==> src/rtl/vecmac_stream.sv <==
// vecmac_stream: streaming masked dot-product engine; accumulates LANES-wide beats per vector
// and emits one result with beat count and sticky overflow per vector.
module vecmac_stream #(
    parameter int DATA_W = 16,
    parameter int LANES  = 4,
    parameter int ACC_W  = 40,
    parameter int SIGNED = 1
) (
    input  logic                    clk,
    input  logic                    rst_n,
    input  logic                    clear,
    input  logic                    in_valid,
    output logic                    in_ready,
    input  logic [LANES*DATA_W-1:0] in_a,
    input  logic [LANES*DATA_W-1:0] in_b,
    input  logic [LANES-1:0]        in_mask,
    input  logic                    in_last,
    output logic                    out_valid,
    input  logic                    out_ready,
    output logic [ACC_W-1:0]        out_data,
    output logic [15:0]             out_beats,
    output logic                    out_ovf,
    output logic                    busy
);
    localparam int PW = 2 * DATA_W;
    localparam bit SG = (SIGNED != 0);

    function automatic logic [PW-1:0] mul(input logic [DATA_W-1:0] a, input logic [DATA_W-1:0] b);
        logic [PW-1:0] ea;
        logic [PW-1:0] eb;
        ea = SG ? PW'($signed(a)) : PW'(a);
        eb = SG ? PW'($signed(b)) : PW'(b);
        return ea * eb;
    endfunction

    function automatic logic [ACC_W-1:0] ext(input logic [PW-1:0] p);
        return SG ? ACC_W'($signed(p)) : ACC_W'(p);
    endfunction

    logic [PW-1:0]    prod    [LANES];
    logic [PW-1:0]    s1_prod [LANES];
    logic             s1_valid, s1_last, s2_valid, s2_last, ovf_sticky, ovf_beat, adv;
    logic [ACC_W-1:0] lane_sum, s2_sum, acc;
    logic [ACC_W:0]   acc_nxt;
    logic [15:0]      cnt, cnt_nxt;

    always_comb begin
        for (int i = 0; i < LANES; i++)
            prod[i] = in_mask[i] ? mul(in_a[i*DATA_W +: DATA_W], in_b[i*DATA_W +: DATA_W]) : '0;
    end

    always_comb begin
        lane_sum = '0;
        for (int i = 0; i < LANES; i++)
            lane_sum = lane_sum + ext(s1_prod[i]);
    end

    // The pipeline only stalls when a finished result is waiting behind an unconsumed one.
    assign adv      = !(s2_valid && s2_last && out_valid && !out_ready);
    assign in_ready = adv && !clear;
    assign acc_nxt  = {1'b0, acc} + {1'b0, s2_sum};
    assign ovf_beat = SG ? (acc[ACC_W-1] == s2_sum[ACC_W-1]) && (acc_nxt[ACC_W-1] != acc[ACC_W-1])
                         : acc_nxt[ACC_W];
    assign cnt_nxt  = (cnt == 16'hFFFF) ? cnt : cnt + 16'd1;
    assign busy     = s1_valid | s2_valid | (cnt != '0);

    always_ff @(posedge clk or negedge rst_n) begin
        if (!rst_n) begin
            s1_valid   <= 1'b0;
            s1_last    <= 1'b0;
            s2_valid   <= 1'b0;
            s2_last    <= 1'b0;
            s2_sum     <= '0;
            acc        <= '0;
            cnt        <= '0;
            ovf_sticky <= 1'b0;
            out_valid  <= 1'b0;
            out_data   <= '0;
            out_beats  <= '0;
            out_ovf    <= 1'b0;
            for (int i = 0; i < LANES; i++)
                s1_prod[i] <= '0;
        end else if (clear) begin
            s1_valid   <= 1'b0;
            s2_valid   <= 1'b0;
            acc        <= '0;
            cnt        <= '0;
            ovf_sticky <= 1'b0;
            out_valid  <= 1'b0;
        end else begin
            if (adv) begin
                s1_valid <= in_valid;
                s1_last  <= in_last;
                for (int i = 0; i < LANES; i++)
                    s1_prod[i] <= prod[i];
                s2_valid <= s1_valid;
                s2_last  <= s1_last;
                s2_sum   <= lane_sum;
            end
            if (adv && s2_valid && s2_last) begin
                out_valid  <= 1'b1;
                out_data   <= acc_nxt[ACC_W-1:0];
                out_beats  <= cnt_nxt;
                out_ovf    <= ovf_sticky | ovf_beat;
                acc        <= '0;
                cnt        <= '0;
                ovf_sticky <= 1'b0;
            end else begin
                if (out_ready)
                    out_valid <= 1'b0;
                if (adv && s2_valid) begin
                    acc        <= acc_nxt[ACC_W-1:0];
                    cnt        <= cnt_nxt;
                    ovf_sticky <= ovf_sticky | ovf_beat;
                end
            end
        end
    end
endmodule
==> config.mk <==
export PLATFORM = ihp-sg13g2
export DESIGN_NAME = vecmac_stream
export DESIGN_NICKNAME = d
export VERILOG_FILES = /design/src/rtl/vecmac_stream.sv
export SDC_FILE = /design/constraint.sdc
export NUM_CORES = 2
export LEC_CHECK = 0
export ABC_AREA = 1
export BUFFER_PORTS_ARGS = -buffer_cell sg13g2_buf_2
export CAP_MARGIN = 20
export CORE_MARGIN = 20
export CORE_UTILIZATION = 45
export CTS_CLUSTER_DIAMETER = 80
export DETAILED_ROUTE_END_ITERATION = 6
export GPL_ROUTABILITY_DRIVEN = 0
export HOLD_SLACK_MARGIN = 0.12
export REMOVE_ABC_BUFFERS = 1
export SLEW_MARGIN = 25
export SYNTH_ARGS = -nofsm -noshare
export SYNTH_HDL_FRONTEND = slang
export SYNTH_SLANG_ARGS = --single-unit
==> constraint.sdc <==
create_clock -name clk -period 5.9 [get_ports clk]
set_clock_uncertainty 0.1 [all_clocks]
set_input_delay 1.18 -clock clk [delete_from_list [all_inputs] [get_ports clk]]
set_output_delay 1.18 -clock clk [all_outputs]
set_load 0.05 [all_outputs]
==> results_tabular.tex <==
\begin{tabular}{lr}
\hline
Metric & Value \\
\hline
\multicolumn{2}{l}{\textbf{Timing}} \\
Part of the cycle the worst path needs & 0.864 \\
Number of slew-limit violations in the final report & 0 \\
Final count of negative-setup-slack endpoints & 0 \\
Setup repair after global routing missed its margin & no \\
Max Fclk & 0.196 GHz \\
Hold Violations, Final & 0 \\
Hold WS & 0.195 ns \\
Slew at the pin closest to its max-slew limit & 0.459 ns \\
Final worst path period need & 5.10 ns \\
Number of max-fanout violations in the final report & 0 \\
Sum Neg Setup Slack & 0 ns \\
Max\_slew headroom & 0.817 \\
\multicolumn{2}{l}{\textbf{Route}} \\
Avg Vias per Cell & 5.67 \\
Final routed wire length divided by cell count & 20.9 microns \\
Routed Metal3 length & 100000 microns \\
Total via count in the routed design & 60000 \\
Metal2 wire length & 114000 microns \\
Routed wl Metal4 & 7180 microns \\
First-pass iteration count of the detailed router & 5 \\
Violation count after the first detailed-routing iteration & 2494 \\
Drc violations & 0 \\
Antenna Nets Post-Route & 0 \\
Post-Route WL & 222000 microns \\
\multicolumn{2}{l}{\textbf{Floorplanning}} \\
Tapcell count & 0 \\
Floorplan die height & 542 microns \\
Top-level port count & 198 \\
Die ar. & 0.293 sq mm \\
Core footprint & 0.248 sq mm \\
Width of the die & 542 microns \\
Placement row count & 131 \\
Initial standard-cell utilization of the core & 0.456 \\
\multicolumn{2}{l}{\textbf{Clocking}} \\
Number of buffers added to fix hold violations after cts & 0 \\
Clock-pin slew reported for the worst setup and hold paths after clock tree synthesis & 0.03 ns \\
Worst-case clock buffer depth & 3 \\
Number of clock sinks seen by CTS & 281 \\
CTS Root Cell & sg13g2\_buf\_16 \\
Clock tree from TritonCTS & built \\
Total CTS buffers & 46 \\
Clock insertion delay at the later pin of the skew report & 0.28 ns \\
Total setup buffers inserted after CTS & 0 \\
Post\_cts resized & 0 \\
H-Tree Depth & 3 \\
\multicolumn{2}{l}{\textbf{Global route}} \\
Overflow left after global routing & 0 \\
Global-route wire length before repair & 354000 microns \\
Number of global-route vias before repair & 59000 \\
Pin count of the biggest net entering global routing & 9 \\
Number of antenna violations at the first check in global routing & 1 \\
Overall fraction of global-route tracks in use & 0.0944 \\
\multicolumn{2}{l}{\textbf{Worst setup path}} \\
Worst Path Required & 5.95 ns \\
Critical Path Fanout Max & 8 \\
Crit start category & input port \\
Worst Path Arrival & 5.15 ns \\
Kind of end point of the critical path & register \\
Stage delay of the slowest cell on the critical path & 0.28 ns \\
Critical path class & in -> reg \\
Standard cell with the maximum stage delay on the critical path & sg13g2\_xor2\_1 \\
Worst path most repeated cell & sg13g2\_xor2\_1 \\
Slack of the worst reg-to-reg path & 1.91 ns \\
Worst setup startpoint & in\_b[53] \\
Startpoint of the worst-slack reg-to-reg timing path & s1\_prod[2] \\
\multicolumn{2}{l}{\textbf{Yosys}} \\
Number of storage elements in the synthesis netlist & 281 \\
Syn. warnings & 1 \\
Fraction of synthesized cell area taken by the top area cell type & 0.150 \\
Prevailing post-synth register cell & sg13g2\_dfrbpq\_1 \\
Cell count after synthesis & 10500 \\
Synth area leaders & sg13g2\_xnor2\_1 15\%, sg13g2\_nand2\_1 13\%, sg13g2\_dfrbpq\_1 12\% \\
Post-synth cell types & 34 \\
Largest area contributor in the netlist & sg13g2\_xnor2\_1 \\
Synthesized area per cell & 10.8 sq um \\
Sequential fraction of the synthesis area & 0.122 \\
Post-synthesis instance area & 0.113 sq mm \\
\multicolumn{2}{l}{\textbf{Layout}} \\
Most common library cell in the layout ignoring fill and taps & sg13g2\_nand2\_1 \\
Post-layout nets & 10700 \\
Area added between synthesis and finish & -0.466\% \\
Final Core Density & 0.454 \\
Share of cells above drive strength 1 & 0.0615 \\
Highest-count cells in the layout ignoring fill and taps & 2085 x sg13g2\_nand2\_1, 1172 x sg13g2\_xnor2\_1, 1077 x sg13g2\_inv\_1 \\
\multicolumn{2}{l}{\textbf{Run}} \\
Max-capacitance violation count & 0 \\
\multicolumn{2}{l}{\textbf{Place}} \\
Detailed Place HPWL & 195000 microns \\
Number of port buffers & 197 \\
\multicolumn{2}{l}{\textbf{Hold path}} \\
Hold WC Path Type & reg -> reg \\
Startpoint of the most critical hold path & out\_data[36] \\
\multicolumn{2}{l}{\textbf{Outcome}} \\
Result of the run & completed \\
\hline
\end{tabular}
==> per-layer routing <==
layer   GRT usage  part of all wire  vias up
Metal3      0.160              0.45     1137
Metal4    0.00124             0.032       10
Metal2      0.222              0.52    26100
Metal1          -                 -    32800
Metal5          0           0.00039        -
==> path summary, 6_finish.rpt <==
kind,endpoint,depth (start not counted)
max in group asynchronous,s1_prod[62],6
max,s1_prod[31],34
min reg2reg,out_data[36],2
min,out_data[36],2
max reg2reg,s2_sum[32],35
min in group asynchronous,out_data[11],1
==> layout make-up <==
type	instances	area, sq um
timing repair buffer	600	4720
multi-input combinational	8542	85800
fill	16000	135000
clock inverter	2	12.7
sequential	281	13800
antenna	1	5.44
inverter	1107	6090
clock buffer	52	2320
==> cells in the mapped netlist (233+ instances only) <==
| cell | count |
|---|---|
| sg13g2_dfrbpq_1 | 281 |
| sg13g2_nand2_1 | 2085 |
| sg13g2_nor2b_1 | 233 |
| sg13g2_nand3_1 | 524 |
| sg13g2_a21oi_1 | 681 |
| sg13g2_xor2_1 | 917 |
| sg13g2_inv_1 | 1076 |
| sg13g2_nand2b_1 | 356 |
| sg13g2_and2_1 | 306 |
| sg13g2_nand2_2 | 300 |
| sg13g2_nor2_1 | 904 |
| sg13g2_a21o_1 | 293 |
| sg13g2_o21ai_1 | 504 |
| sg13g2_xnor2_1 | 1172 |
==> worst max-delay path: cells and delay by family <==
family / cells / cell delay (ns)
buffers and inverters: 7 / 0.93
AND/OR/NAND/NOR: 16 / 1.10
AO/OA/AOI/OAI: 1 / 0.17
XOR/XNOR: 10 / 1.74
==> kinds of logic after synthesis <==
family / synth area share
simple gates: 0.349
xor+xnor: 0.268
buf+inv: 0.121
compound gates: 0.136
flops: 0.122
mux: 0.00433
==> sequential cells by signal, summed over array words and instances (netlist names) <==
register,flops
acc,40
cnt,16
out_beats,16
out_data,40
out_ovf,1
out_valid,1
ovf_sticky,1
s1_last,1
s1_prod,128
s1_valid,1
s2_last,1
s2_sum,34
s2_valid,1
==> through the flow <==
stage	area [sq um]	worst slack, ns	std cells
2_1_floorplan	106000	-2.41	9930
3_3_place_gp	110000	0.711	10500
3_5_place_dp	110000	0.577	10500
4_1_cts	113000	0.874	10600
5_1_grt	113000	0.390	10600
6_report	113000	0.804	10600
Power is not shown: default switching activity piles up to over one toggle a cycle in this logic, so the estimate is an artifact.
